<file path="src/rtl/button_io.sv">
// button_io: memory-mapped push-button input peripheral.
//
// Each button is brought through a two-flop synchronizer and a debounce
// counter. Debounced transitions set sticky PRESS/RELEASE flags and bump a
// saturating press counter. The core reads four words:
//   0 STATE   (RO)   debounced levels
//   1 PRESS   (W1C)  sticky rising-edge flags
//   2 RELEASE (W1C)  sticky falling-edge flags
//   3 COUNT   (W=clr) 16-bit saturating press count
//
// Ports:
//   clk        system clock, rising edge
//   reset      synchronous active-high reset
//   btn_raw    asynchronous button levels, 1 = pressed
//   sel        bus address falls inside this block's window
//   mem_write  store strobe
//   mem_addr   word offset within the window
//   mem_wdata  store data
//   mem_rdata  combinational read data for mem_addr
//   irq        registered, high while any PRESS or RELEASE flag is set
module button_io #(
    parameter int unsigned NBTN     = 3,
    parameter int unsigned DEBOUNCE = 200000,
    parameter int unsigned CNT_W    = 18
) (
    input  logic            clk,
    input  logic            reset,
    input  logic [NBTN-1:0] btn_raw,
    input  logic            sel,
    input  logic            mem_write,
    input  logic [1:0]      mem_addr,
    input  logic [31:0]     mem_wdata,
    output logic [31:0]     mem_rdata,
    output logic            irq
);

    localparam logic [CNT_W-1:0] CntMax = CNT_W'(DEBOUNCE - 1);

    logic [NBTN-1:0]  s1_q, s2_q;
    logic [NBTN-1:0]  stable_q, stable_d;
    logic [CNT_W-1:0] cnt_q [NBTN];
    logic [CNT_W-1:0] cnt_d [NBTN];
    logic [NBTN-1:0]  rise, fall;

    logic [NBTN-1:0]  press_q, press_d;
    logic [NBTN-1:0]  release_q, release_d;
    logic [15:0]      count_q, count_d;
    logic             irq_q, irq_d;

    logic             wr_en;
    logic [NBTN-1:0]  clr_press, clr_release;
    logic             clr_count;
    logic [3:0]       n_rise;
    logic [16:0]      count_sum;

    // Only the low NBTN data bits carry W1C masks; the rest are don't-care.
    logic unused_wdata;
    assign unused_wdata = ^mem_wdata[31:NBTN];

    // Debounce: count consecutive cycles where the synchronized level
    // disagrees with the accepted level; any agreement restarts the count.
    always_comb begin
        stable_d = stable_q;
        rise     = '0;
        fall     = '0;
        for (int i = 0; i < int'(NBTN); i++) begin
            cnt_d[i] = cnt_q[i];
            if (s2_q[i] == stable_q[i]) begin
                cnt_d[i] = '0;
            end else if (cnt_q[i] == CntMax) begin
                stable_d[i] = s2_q[i];
                cnt_d[i]    = '0;
                rise[i]     = s2_q[i];
                fall[i]     = ~s2_q[i];
            end else begin
                cnt_d[i] = cnt_q[i] + CNT_W'(1);
            end
        end
    end

    assign wr_en       = sel & mem_write;
    assign clr_press   = (wr_en && mem_addr == 2'd1) ? mem_wdata[NBTN-1:0] : '0;
    assign clr_release = (wr_en && mem_addr == 2'd2) ? mem_wdata[NBTN-1:0] : '0;
    assign clr_count   = wr_en && mem_addr == 2'd3;

    // Set beats clear when both land on the same bit in one cycle.
    assign press_d   = (press_q & ~clr_press) | rise;
    assign release_d = (release_q & ~clr_release) | fall;

    always_comb begin
        n_rise = '0;
        for (int i = 0; i < int'(NBTN); i++) begin
            n_rise = n_rise + 4'(rise[i]);
        end
    end

    // A clearing write still absorbs this cycle's presses; the sum saturates.
    assign count_sum = {1'b0, (clr_count ? 16'h0000 : count_q)} + 17'(n_rise);
    assign count_d   = count_sum[16] ? 16'hFFFF : count_sum[15:0];

    // Derived from next-state flags so irq does not lag them by a cycle.
    assign irq_d = (|press_d) | (|release_d);

    always_ff @(posedge clk) begin
        if (reset) begin
            s1_q      <= '0;
            s2_q      <= '0;
            stable_q  <= '0;
            cnt_q     <= '{default: '0};
            press_q   <= '0;
            release_q <= '0;
            count_q   <= '0;
            irq_q     <= 1'b0;
        end else begin
            s1_q      <= btn_raw;
            s2_q      <= s1_q;
            stable_q  <= stable_d;
            cnt_q     <= cnt_d;
            press_q   <= press_d;
            release_q <= release_d;
            count_q   <= count_d;
            irq_q     <= irq_d;
        end
    end

    assign irq = irq_q;

    always_comb begin
        mem_rdata = '0;
        unique case (mem_addr)
            2'd0: mem_rdata[NBTN-1:0] = stable_q;
            2'd1: mem_rdata[NBTN-1:0] = press_q;
            2'd2: mem_rdata[NBTN-1:0] = release_q;
            2'd3: mem_rdata[15:0]     = count_q;
            default: mem_rdata = '0;
        endcase
    end

endmodule

</file>
<file path="config.mk">
export PLATFORM = ihp-sg13g2
export DESIGN_NAME = button_io
export DESIGN_NICKNAME = d
export VERILOG_FILES = /design/src/rtl/button_io.sv
export SDC_FILE = /design/constraint.sdc
export NUM_CORES = 1
export LEC_CHECK = 0
export ABC_AREA = 1
export BUFFER_PORTS_ARGS = -buffer_cell sg13g2_buf_4
export CORE_MARGIN = 22
export CORE_UTILIZATION = 57
export CTS_BUF_LIST = sg13g2_buf_16
export CTS_CLUSTER_SIZE = 4
export DETAILED_ROUTE_END_ITERATION = 16
export PLACE_DENSITY = 0.9
export SETUP_SLACK_MARGIN = 0.02
export SLEW_MARGIN = 10
export SYNTH_ARGS = -nofsm -noshare
export SYNTH_HDL_FRONTEND = slang
export SYNTH_SLANG_ARGS = --single-unit
</file>
<file path="constraint.sdc">
create_clock -name clk -period 2.9 [get_ports clk]
set_input_delay 0.29 -clock clk [delete_from_list [all_inputs] [get_ports clk]]
set_output_delay 0.29 -clock clk [all_outputs]
set_load 0.01 [all_outputs]
</file>
==> results of run 1 <==
-- where the power goes --
| group | internal (mW) | switching, mW |
|---|---|---|
| Combinational | 0.0131 | 0.0396 |
| Clock | 0.855 | 0.376 |
| Sequential | 1.61 | 0.00149 |
-- metal layers --
metal	up-vias	GRT usage	part of all wire
Metal1	2129	-	-
Metal2	1819	0.214	0.57
Metal3	174	0.0976	0.35
Metal4	8	0.00849	0.076
Metal5	-	0	0.0025
-- metrics by stage --
stage                     utilization  TNS, ns  hold WS [ns]  setup WS, ns  std cells
after global routing            0.727  -0.0591         0.208       -0.0242        746
after CTS                       0.721        0         0.212        0.0969        735
final                           0.727        0         0.230         0.220        746
after global placement          0.662        0         0.250         0.214        708
after detailed placement        0.662        0         0.253        0.0765        708
after floorplan                     -        0         0.246         0.672        694
-- flip-flops by register name (all words and copies together), names as in the netlist --
name / cells
cnt_q: 54
count_q: 16
press_q: 3
release_q: 3
s1_q: 3
s2_q: 3
stable_q: 3
irq: 1
-- cell type report --
class                      count  area (sq um)  area share
tie                          102           740      0.0719
sequential                    86          4210       0.409
multi-input combinational    390          3450       0.334
clock buffer                  17           771      0.0749
timing repair buffer          53           597      0.0579
clock inverter                10          54.4     0.00528
inverter                      88           481      0.0467
-- worst max-delay path, delay by kind of cell (launching register included) --
family / cells / cell delay (ns)
buffers and inverters: 2 / 0.27
AO/OA/AOI/OAI: 1 / 0.08
flip-flops: 1 / 0.20
AND/OR/NAND/NOR: 19 / 1.98
-- worst max path at each step --
| stage | depth (start not counted) | end | slack [ns] | start |
|---|---|---|---|---|
| after global placement | 19 | count_q[1] | 0.21 | mem_addr[1] |
| after CTS | 20 | count_q[1] | 0.1 | cnt_q[27] |
| after floorplan | 20 | count_q[10] | 0.67 | cnt_q[18] |
| final | 22 | count_q[1] | 0.22 | cnt_q[36] |
| after global routing | 20 | count_q[1] | -0.02 | cnt_q[36] |
| after detailed placement | 19 | count_q[1] | 0.08 | mem_addr[1] |
-- cell usage in the layout, fill, tap and decap left out, types with 16 or more instances in the layout --
master    synthesis  routed
inv_1            87      97
tielo             1      16
buf_1            25      23
tiehi             1      86
a21oi_1          16      16
nand3_1          20      20
dfrbpq_1         86      86
buf_4             0      29
buf_16            0      17
nor2_1          115     115
nor2b_1          20      20
nand2_1          67      67
nor3_1           63      63
-- timing repair --
item	in CTS	in global routing
setup endpoints to repair	0	10
setup buffers	0	11
gates resized for setup	0	1
-- cell families after synthesis --
group	count (synthesis)	synth area share
AOI/OAI and AO/OA	44	0.0561
DFF	86	0.503
buffers and inverters	116	0.0840
xor gates and xnor gates	10	0.0173
and+or+nand+nor	336	0.338
other	2	0.00173
==> results.sh, run 1 <==
export IMPL_maxSlewViolCount=0
export IMPL_dieArea_sq_um=27300
export IMPL_leakage_nw=312
export IMPL_num_vias=4130
export IMPL_synth_top_area_frac=0.503
export IMPL_io_pins=74
export IMPL_cp_end_kind="flop"
export IMPL_yosysMostFrequentCell="nor2_1"
export IMPL_ys_flop_type="dfrbpq_1"
export IMPL_layout_drive_gt1_share=0.114
export IMPL_worstReg2RegEnd="count_q[1]"
export IMPL_synthToLayoutAreaGrowth_pct=23.0
export IMPL_port_buffers=28
export IMPL_start_kind="flop"
export IMPL_wl_metal3_um=5290
export IMPL_period_share=0.924
export IMPL_rows=31
export IMPL_synth_top_cell_by_area="dfrbpq_1"
export IMPL_root_buffer="buf_16"
export IMPL_drv_fanout=1
export IMPL_netlist_top_cells_count="115 x nor2_1, 87 x inv_1, 86 x dfrbpq_1"
export IMPL_place_area_sq_um=9390
export IMPL_violations="fanout limit"
export IMPL_min_path_cells=2
export IMPL_min_path_type="in -> reg"
export IMPL_critPathMaxStageDelay_ns=0.20
export IMPL_rrSetupSlack_ns=0.22
export IMPL_place_congestion=0.514
export IMPL_crit_reg2reg_launch="cnt_q[36]"
export IMPL_run_status="finished with violations"
export IMPL_grt_pass1_wl_um=23800
export IMPL_power_mw=2.90
export IMPL_path_cells="nand2_2, nor2b_2, nand3_1, nor2b_2, nand3_1, buf_4, nand2_2, nand2_2, nand2_2, nand2_2, nor2b_2, nand2_2, nand2_2, nand3_1, nor3_2, nand3_1, nor3_2, nand2_2, nor2_2, nand2_2, buf_2, a21oi_1"
export IMPL_max_slew_margin_rel=0.907
export IMPL_synth_area_top_cells="dfrbpq_1 50%, nor2_1 10%, nor3_1 6.8%"
export IMPL_drt_metal2_wl_um=8570
export IMPL_synth_avg_cell_area_sq_um=14.1
export IMPL_wl_metal4_um=1150
export IMPL_syn_inst=594
export IMPL_worstPathArrival_ns=2.76
export IMPL_crit_required_ns=2.98
export IMPL_fillers=587
export IMPL_fin_crit_ns=2.68
export IMPL_postCtsHoldBufs=0
export IMPL_viasPerCell=5.54
export IMPL_cts_buffer_depth=2
export IMPL_crit_fanout=8
export IMPL_skew_ns=0.0149
export IMPL_hold_viol=0
export IMPL_grtUsageTotal=0.0763
export IMPL_synth_area_sq_um=8380
export IMPL_grt_pass1_vias=3991
export IMPL_drt_wl_total_um=15000
export IMPL_critPathSlowestCell="dfrbpq_1"
export IMPL_drt_pass1_iterations=4
export IMPL_grt_remaining_overflow=0
export IMPL_core_sq_um=14200
export IMPL_p_per_area_nw_per_um2=281
export IMPL_num_antenna_cells=0
export IMPL_worst_slew_pin_slew_ns=0.232
export IMPL_insertion_delay_ns=0.22
export IMPL_crit_top_cell="nand2_2"
export IMPL_fp_dieH_um=165
export IMPL_fmax_ghz=0.373
export IMPL_cts_sinks=86
export IMPL_clk_pin_slew_ns=0.02
export IMPL_nNetsFinal=779
export IMPL_taps=0
export IMPL_setup_viol=0
export IMPL_cts_tree="done"
export IMPL_hold_path_end="s1_q[1]"
export IMPL_place_hpwl_um=10900
export IMPL_grt_max_degree=17
export IMPL_ys_ff_latch=86
export IMPL_wl_per_cell_um=20.2
export IMPL_ys_warnings_count=1
export IMPL_ctsHtreeMaxLevel=4
export IMPL_final_cell_area_sq_um=10300
export IMPL_cts_buffers=17
export IMPL_drc=0
export IMPL_irDropWorstVdd_mv=4.88
export IMPL_die_w_um=165
export IMPL_start_util=0.591
export IMPL_worstHoldStart="btn_raw[1]"
export IMPL_antenna_found_initial=0
export IMPL_maxCapViolations=0
export IMPL_criticalPathCategory="reg -> reg"
export IMPL_drt_iter0_drc=231
export IMPL_seq_area_frac_synth=0.503
export IMPL_reg2regPathDepth=22
export IMPL_postRouteAntennaNets=0
export IMPL_synth_cell_type_count=28
Note: power is estimated with default switching activity, not from simulation.
==> run 2: changes to the inputs <==
--- a/config.mk
+++ b/config.mk
@@ -5,7 +5,6 @@
 export SDC_FILE = /design/constraint.sdc
 export NUM_CORES = 1
 export LEC_CHECK = 0
-export ABC_AREA = 1
 export BUFFER_PORTS_ARGS = -buffer_cell sg13g2_buf_4
 export CORE_MARGIN = 22
 export CORE_UTILIZATION = 57
==> run 2 against run 1 <==
Compared with the run above: the run still ends with fanout limit unresolved; first-iteration DRC count fell by 9.1%; global-route usage down 0.62 points; clock power about the same; clock skew fell by 0.011 ns; wire length decreased by 8.7%; final area rose by 0.76%; sequential share of layout area fell by 0.31 points; fmax increased by 22%; synthesized area grew 4.1%; critical path type unchanged; largest power group unchanged.
==> results.sh, run 2 <==
export IMPL_run_status="finished with violations"
export IMPL_violations="fanout limit"
export IMPL_seq_area_sq_um=4210
export IMPL_postCtsHoldBufs=0
export IMPL_maxCapViolations=0
export IMPL_port_buffers=28
export IMPL_grt_pass1_wl_um=22900
export IMPL_critPathMaxStageDelay_ns=0.42
export IMPL_die_w_um=168
export IMPL_start_util=0.584
export IMPL_worst_slew_pin_slew_ns=0.463
export IMPL_drt_iter0_drc=210
export IMPL_cts_buffer_depth=2
export IMPL_busiest_layer="Metal2"
export IMPL_final_cell_mix="86 x dfrbpq_1, 86 x tiehi, 76 x nor2_1"
export IMPL_viasPerCell=5.62
export IMPL_use_metal2=0.194
export IMPL_fin_crit_ns=2.20
export IMPL_worst_slack_ns=0.697
export IMPL_cts_repair_resized=0
export IMPL_path_cells="nand4_1, nor2_1, nand4_1, nor4_2, nor4_2, buf_1, nor3_2, and2_1, o21ai_1"
export IMPL_postCtsSetupRepairBufs=0
export IMPL_metal4_usage=0.00128
export IMPL_place_hpwl_um=10500
export IMPL_ys_flop_type="dfrbpq_1"
export IMPL_rrSetupSlack_ns=0.70
export IMPL_layout_drive_gt1_share=0.0983
export IMPL_min_path_cells=2
export IMPL_setup_viol=0
export IMPL_nNetsFinal=694
export IMPL_crit_required_ns=2.99
export IMPL_io_pins=74
export IMPL_wl_per_cell_um=20.8
export IMPL_regMostFlops="cnt_q"
export IMPL_crit_cells=9
export IMPL_ys_ff_latch=86
export IMPL_hold_viol=0
export IMPL_num_antenna_cells=0
export IMPL_cp_buffers_inverters=1
export IMPL_postRouteAntennaNets=0
export IMPL_synth_top_area_frac=0.483
export IMPL_synthToLayoutAreaGrowth_pct=19.1
export IMPL_worstPathArrival_ns=2.29
export IMPL_cts_buffers=17
export IMPL_fillers=707
export IMPL_grt_pass1_vias=3706
export IMPL_grt_max_degree=17
export IMPL_use_metal3=0.0966
export IMPL_final_util=0.696
export IMPL_skew_ns=0.00371
export IMPL_rows=32
export IMPL_min_path_type="in -> reg"
export IMPL_synth_area_sq_um=8720
export IMPL_drc=0
export IMPL_drv_fanout=1
export IMPL_power_mw=2.90
export IMPL_critPathTopFamily="simple AND/OR/NAND/NOR gates"
export IMPL_grt_remaining_overflow=0
export IMPL_clk_pin_slew_ns=0.03
export IMPL_place_area_sq_um=9550
export IMPL_p_per_area_nw_per_um2=279
export IMPL_antenna_found_initial=0
export IMPL_place_congestion=0.511
export IMPL_period_share=0.760
export IMPL_cts_sinks=86
export IMPL_ys_warnings_count=1
export IMPL_max_slew_margin_rel=0.815
export IMPL_root_buffer="buf_16"
export IMPL_crit_fanout=7
export IMPL_rsz0062_at_grt="false"
export IMPL_largest_registers="cnt_q x54, count_q x16"
export IMPL_timing_setup_tns_ns=0
export IMPL_netlist_top_cells_count="86 x dfrbpq_1, 76 x nor2_1, 41 x nand2_1"
export IMPL_maxSlewViolCount=0
export IMPL_fmax_ghz=0.454
export IMPL_start_kind="flop"
export IMPL_synth_area_top_cells="dfrbpq_1 48%, nor2_1 6.3%, xnor2_1 4.7%"
export IMPL_drt_wl_total_um=13700
export IMPL_reg2regPathDepth=9
export IMPL_multi_input_area_sq_um=3980
export IMPL_taps=0
export IMPL_core_sq_um=14900
export IMPL_cp_end_kind="flop"
export IMPL_insertion_delay_ns=0.21
export IMPL_leakage_nw=340
export IMPL_cts_tree="done"
export IMPL_yosysMostFrequentCell="dfrbpq_1"
export IMPL_fp_dieH_um=168
export IMPL_num_vias=3715
export IMPL_dpl_worst_slack_ns=0.751
export IMPL_dieArea_sq_um=28100
export IMPL_irDropWorstVdd_mv=6.20
export IMPL_largest_reg_flops=54
export IMPL_synth_cell_type_count=38
export IMPL_ctsHtreeMaxLevel=4
export IMPL_critPathSlowestCell="nand4_1"
export IMPL_synth_top_cell_by_area="dfrbpq_1"
export IMPL_grtUsageTotal=0.0701
export IMPL_drt_pass1_iterations=4
export IMPL_synth_avg_cell_area_sq_um=16.3
export IMPL_seq_area_frac_synth=0.483
export IMPL_final_cell_area_sq_um=10400
export IMPL_syn_inst=535
export IMPL_criticalPathCategory="reg -> reg"
==> run 2: logic make-up after synthesis <==
kind of cell / after synthesis / synth area share
simple gates: 274 / 0.291
flops: 86 / 0.483
buf+inv: 63 / 0.0587
xor+xnor: 56 / 0.0932
compound gates: 49 / 0.0554
mux: 5 / 0.0173
other cells: 2 / 0.00166
==> run 2: layer usage <==
layer	wire length, um	part of all wire	vias to the layer above
Metal1	-	-	1971
Metal2	7840	0.57	1594
Metal3	5210	0.38	148
Metal4	679	0.049	2
Metal5	3	0.00022	-
==> run 2: layout make-up <==
cell class / count / area share
flip-flops and latches: 86 / 0.406
multi-input cells: 384 / 0.383
clock buffers: 17 / 0.0743
tie cells: 102 / 0.0713
repair buffers: 45 / 0.0510
inverters: 17 / 0.00891
clock inverters: 10 / 0.00524
==> run 2: power by group <==
| part | switching (mW) | internal (mW) | total [mW] |
|---|---|---|---|
| clock | 0.370 | 0.855 | 1.23 |
| combinational | 0.0378 | 0.0183 | 0.0562 |
| sequential | 0.00218 | 1.61 | 1.61 |
| total | 0.410 | 2.49 | 2.90 |
==> run 2: stage by stage <==
stage	hold WS, ns	instances
floorplan	0.246	635
global placement	0.251	634
detailed placement	0.250	634
CTS	0.202	661
global route	0.205	661
finish	0.219	661
==> run 2: path summary, 6_finish.rpt <==
path,start,endpoint
worst max-delay path,cnt_q[0],count_q[13]
worst min-delay path,reset,stable_q[1]
worst max register to register,cnt_q[0],count_q[13]
worst min register to register,s1_q[1],s2_q[1]
==> run 3: changes to the inputs <==
--- a/config.mk
+++ b/config.mk
@@ -7,11 +7,11 @@
 export LEC_CHECK = 0
 export BUFFER_PORTS_ARGS = -buffer_cell sg13g2_buf_4
 export CORE_MARGIN = 22
-export CORE_UTILIZATION = 57
+export CORE_UTILIZATION = 52
 export CTS_BUF_LIST = sg13g2_buf_16
 export CTS_CLUSTER_SIZE = 4
 export DETAILED_ROUTE_END_ITERATION = 16
-export PLACE_DENSITY = 0.9
+export PLACE_DENSITY = 0.87
 export SETUP_SLACK_MARGIN = 0.02
 export SLEW_MARGIN = 10
 export SYNTH_ARGS = -nofsm -noshare
==> constraint.sdc (replaced) <==
create_clock -name clk -period 1.8 [get_ports clk]
set_input_delay 0.18 -clock clk [delete_from_list [all_inputs] [get_ports clk]]
set_output_delay 0.18 -clock clk [all_outputs]
set_load 0.01 [all_outputs]
==> run 3 against run 2 <==
Compared with the run above: the flow still finishes with violations (fanout limit); clock skew is 0.0036 ns higher; worst setup slack worse by 0.62 ns; via count is 4.9% higher; wire length is 7.3% higher; largest power group unchanged.
==> results.sh, run 3 (synthesized netlist as in run 2, its figures left out) <==
export IMPL_run_status="finished with violations"
export IMPL_violations="fanout limit"
export IMPL_insertion_delay_ns=0.22
export IMPL_period_share=0.959
export IMPL_p_seq_frac=0.556
export IMPL_port_buffers=28
export IMPL_drt_pass1_iterations=5
export IMPL_postCtsHoldBufs=0
export IMPL_fin_crit_ns=1.73
export IMPL_maxSlewViolCount=0
export IMPL_die_w_um=173
export IMPL_grt_remaining_overflow=0
export IMPL_critPathTopFamily="simple AND/OR/NAND/NOR gates"
export IMPL_combinationalPowerShare=0.020
export IMPL_largest_reg_flops=54
export IMPL_viasPerCell=5.58
export IMPL_grtUsageTotal=0.0657
export IMPL_start_util=0.525
export IMPL_ctsHtreeMaxLevel=4
export IMPL_p_sw_mw=0.675
export IMPL_dieArea_sq_um=30100
export IMPL_path_cells="nand4_1, buf_4, nor4_2, nand3b_1, buf_4, buf_1, nor4_2, nor2_1, a221oi_1, xnor2_1, o21ai_1"
export IMPL_cts_buffers=17
export IMPL_synthToLayoutAreaGrowth_pct=22.7
export IMPL_start_kind="flop"
export IMPL_fmax_ghz=0.579
export IMPL_criticalPathCategory="reg -> reg"
export IMPL_place_congestion=0.490
export IMPL_leakage_nw=436
export IMPL_rsz0062_at_grt="true"
export IMPL_worst_slew_pin_slew_ns=0.364
export IMPL_clkPwrFrac=0.424
export IMPL_grt_pass1_wl_um=23200
export IMPL_place_hpwl_um=10600
export IMPL_place_area_sq_um=9640
export IMPL_final_common_cell="tiehi"
export IMPL_cp_buffers_inverters=3
export IMPL_cts_tree="done"
export IMPL_timing_setup_tns_ns=0
export IMPL_clk_pin_slew_ns=0.03
export IMPL_irDropWorstVdd_mv=5.19
export IMPL_io_pins=74
export IMPL_p_int_mw=4.01
export IMPL_nNetsFinal=731
export IMPL_use_metal3=0.0876
export IMPL_worstPathArrival_ns=1.82
export IMPL_core_sq_um=16600
export IMPL_taps=0
export IMPL_skew_ns=0.00734
export IMPL_dpl_worst_slack_ns=0.0145
export IMPL_setup_viol=0
export IMPL_root_buffer="buf_16"
export IMPL_antenna_found_initial=0
export IMPL_hold_viol=0
export IMPL_cts_sinks=86
export IMPL_critPathSlowestCell="dfrbpq_1"
export IMPL_worst_slack_ns=0.0732
export IMPL_num_vias=3898
export IMPL_drv_fanout=1
export IMPL_fp_dieH_um=173
export IMPL_cp_end_kind="flop"
export IMPL_final_cell_mix="86 x tiehi, 82 x dfrbpq_1, 75 x nor2_1"
export IMPL_drt_wl_total_um=14700
export IMPL_maxCapViolations=0
export IMPL_p_per_area_nw_per_um2=438
export IMPL_crit_fanout=6
export IMPL_grt_max_degree=17
export IMPL_rows=34
export IMPL_rrSetupSlack_ns=0.07
export IMPL_drt_iter0_drc=194
export IMPL_regMostFlops="cnt_q"
export IMPL_max_slew_margin_rel=0.855
export IMPL_wl_per_cell_um=21.1
export IMPL_layout_drive_gt1_share=0.112
export IMPL_postRouteAntennaNets=0
export IMPL_grt_pass1_vias=3801
export IMPL_use_metal2=0.186
export IMPL_fin_hold_ws_ns=0.118
export IMPL_busiest_layer="Metal2"
export IMPL_netSwitchingFraction=0.144
export IMPL_num_antenna_cells=0
export IMPL_largest_registers="cnt_q x54, count_q x16"
export IMPL_min_path_type="in -> reg"
export IMPL_metal4_usage=0.00165
export IMPL_critPathMaxStageDelay_ns=0.22
export IMPL_cts_buffer_depth=2
export IMPL_drc=0
export IMPL_final_cell_area_sq_um=10700
export IMPL_crit_required_ns=1.89
run 3: final timing paths:
path,startpoint,end,cells past startpoint
worst max-delay path,cnt_q[0],count_q[2],11
worst min-delay path,btn_raw[0],s1_q[0],2
worst max register to register,cnt_q[0],count_q[2],11
worst min register to register,s1_q[1],s2_q[1],1
run 3: per-layer routing:
layer | up-vias | wire length, um
Metal4 | 0 | 530
Metal2 | 1717 | 8700
Metal5 | - | 0
Metal1 | 2058 | -
Metal3 | 123 | 5500
run 3: area by class of cell:
cell class / instances / area (sq um)
fill: 778 / 5890
sequential: 86 / 4220
multi-input combinational: 384 / 4000
timing repair buffer: 82 / 824
clock buffer: 17 / 771
tie: 102 / 740
inverter: 17 / 92.5
clock inverter: 10 / 54.4
run 3: what timing repair did:
item | CTS | global route
endpoints found under the setup margin | 1 | 23
resized for setup | 0 | 10
pin swaps | 1 | 15
setup buffers | 3 | 23
run 3: per-stage QoR:
stage / utilization / total power [mW] / instances
after floorplan: - / 2.69 / 635
after global placement: 0.581 / 2.71 / 645
after detailed placement: 0.581 / 2.71 / 645
after CTS: 0.632 / 4.71 / 675
after global routing: 0.645 / 4.79 / 698
final: 0.645 / 4.68 / 698
run 3: power groups by stage:
stage / clock network, mW / registers (mW) / logic (mW)
after floorplan: 0 / 2.62 / 0.0705
after CTS: 2.02 / 2.60 / 0.0864
after global placement: 0 / 2.62 / 0.0848
final: 1.99 / 2.60 / 0.0931
after global routing: 2.08 / 2.60 / 0.105
after detailed placement: 0 / 2.62 / 0.0854
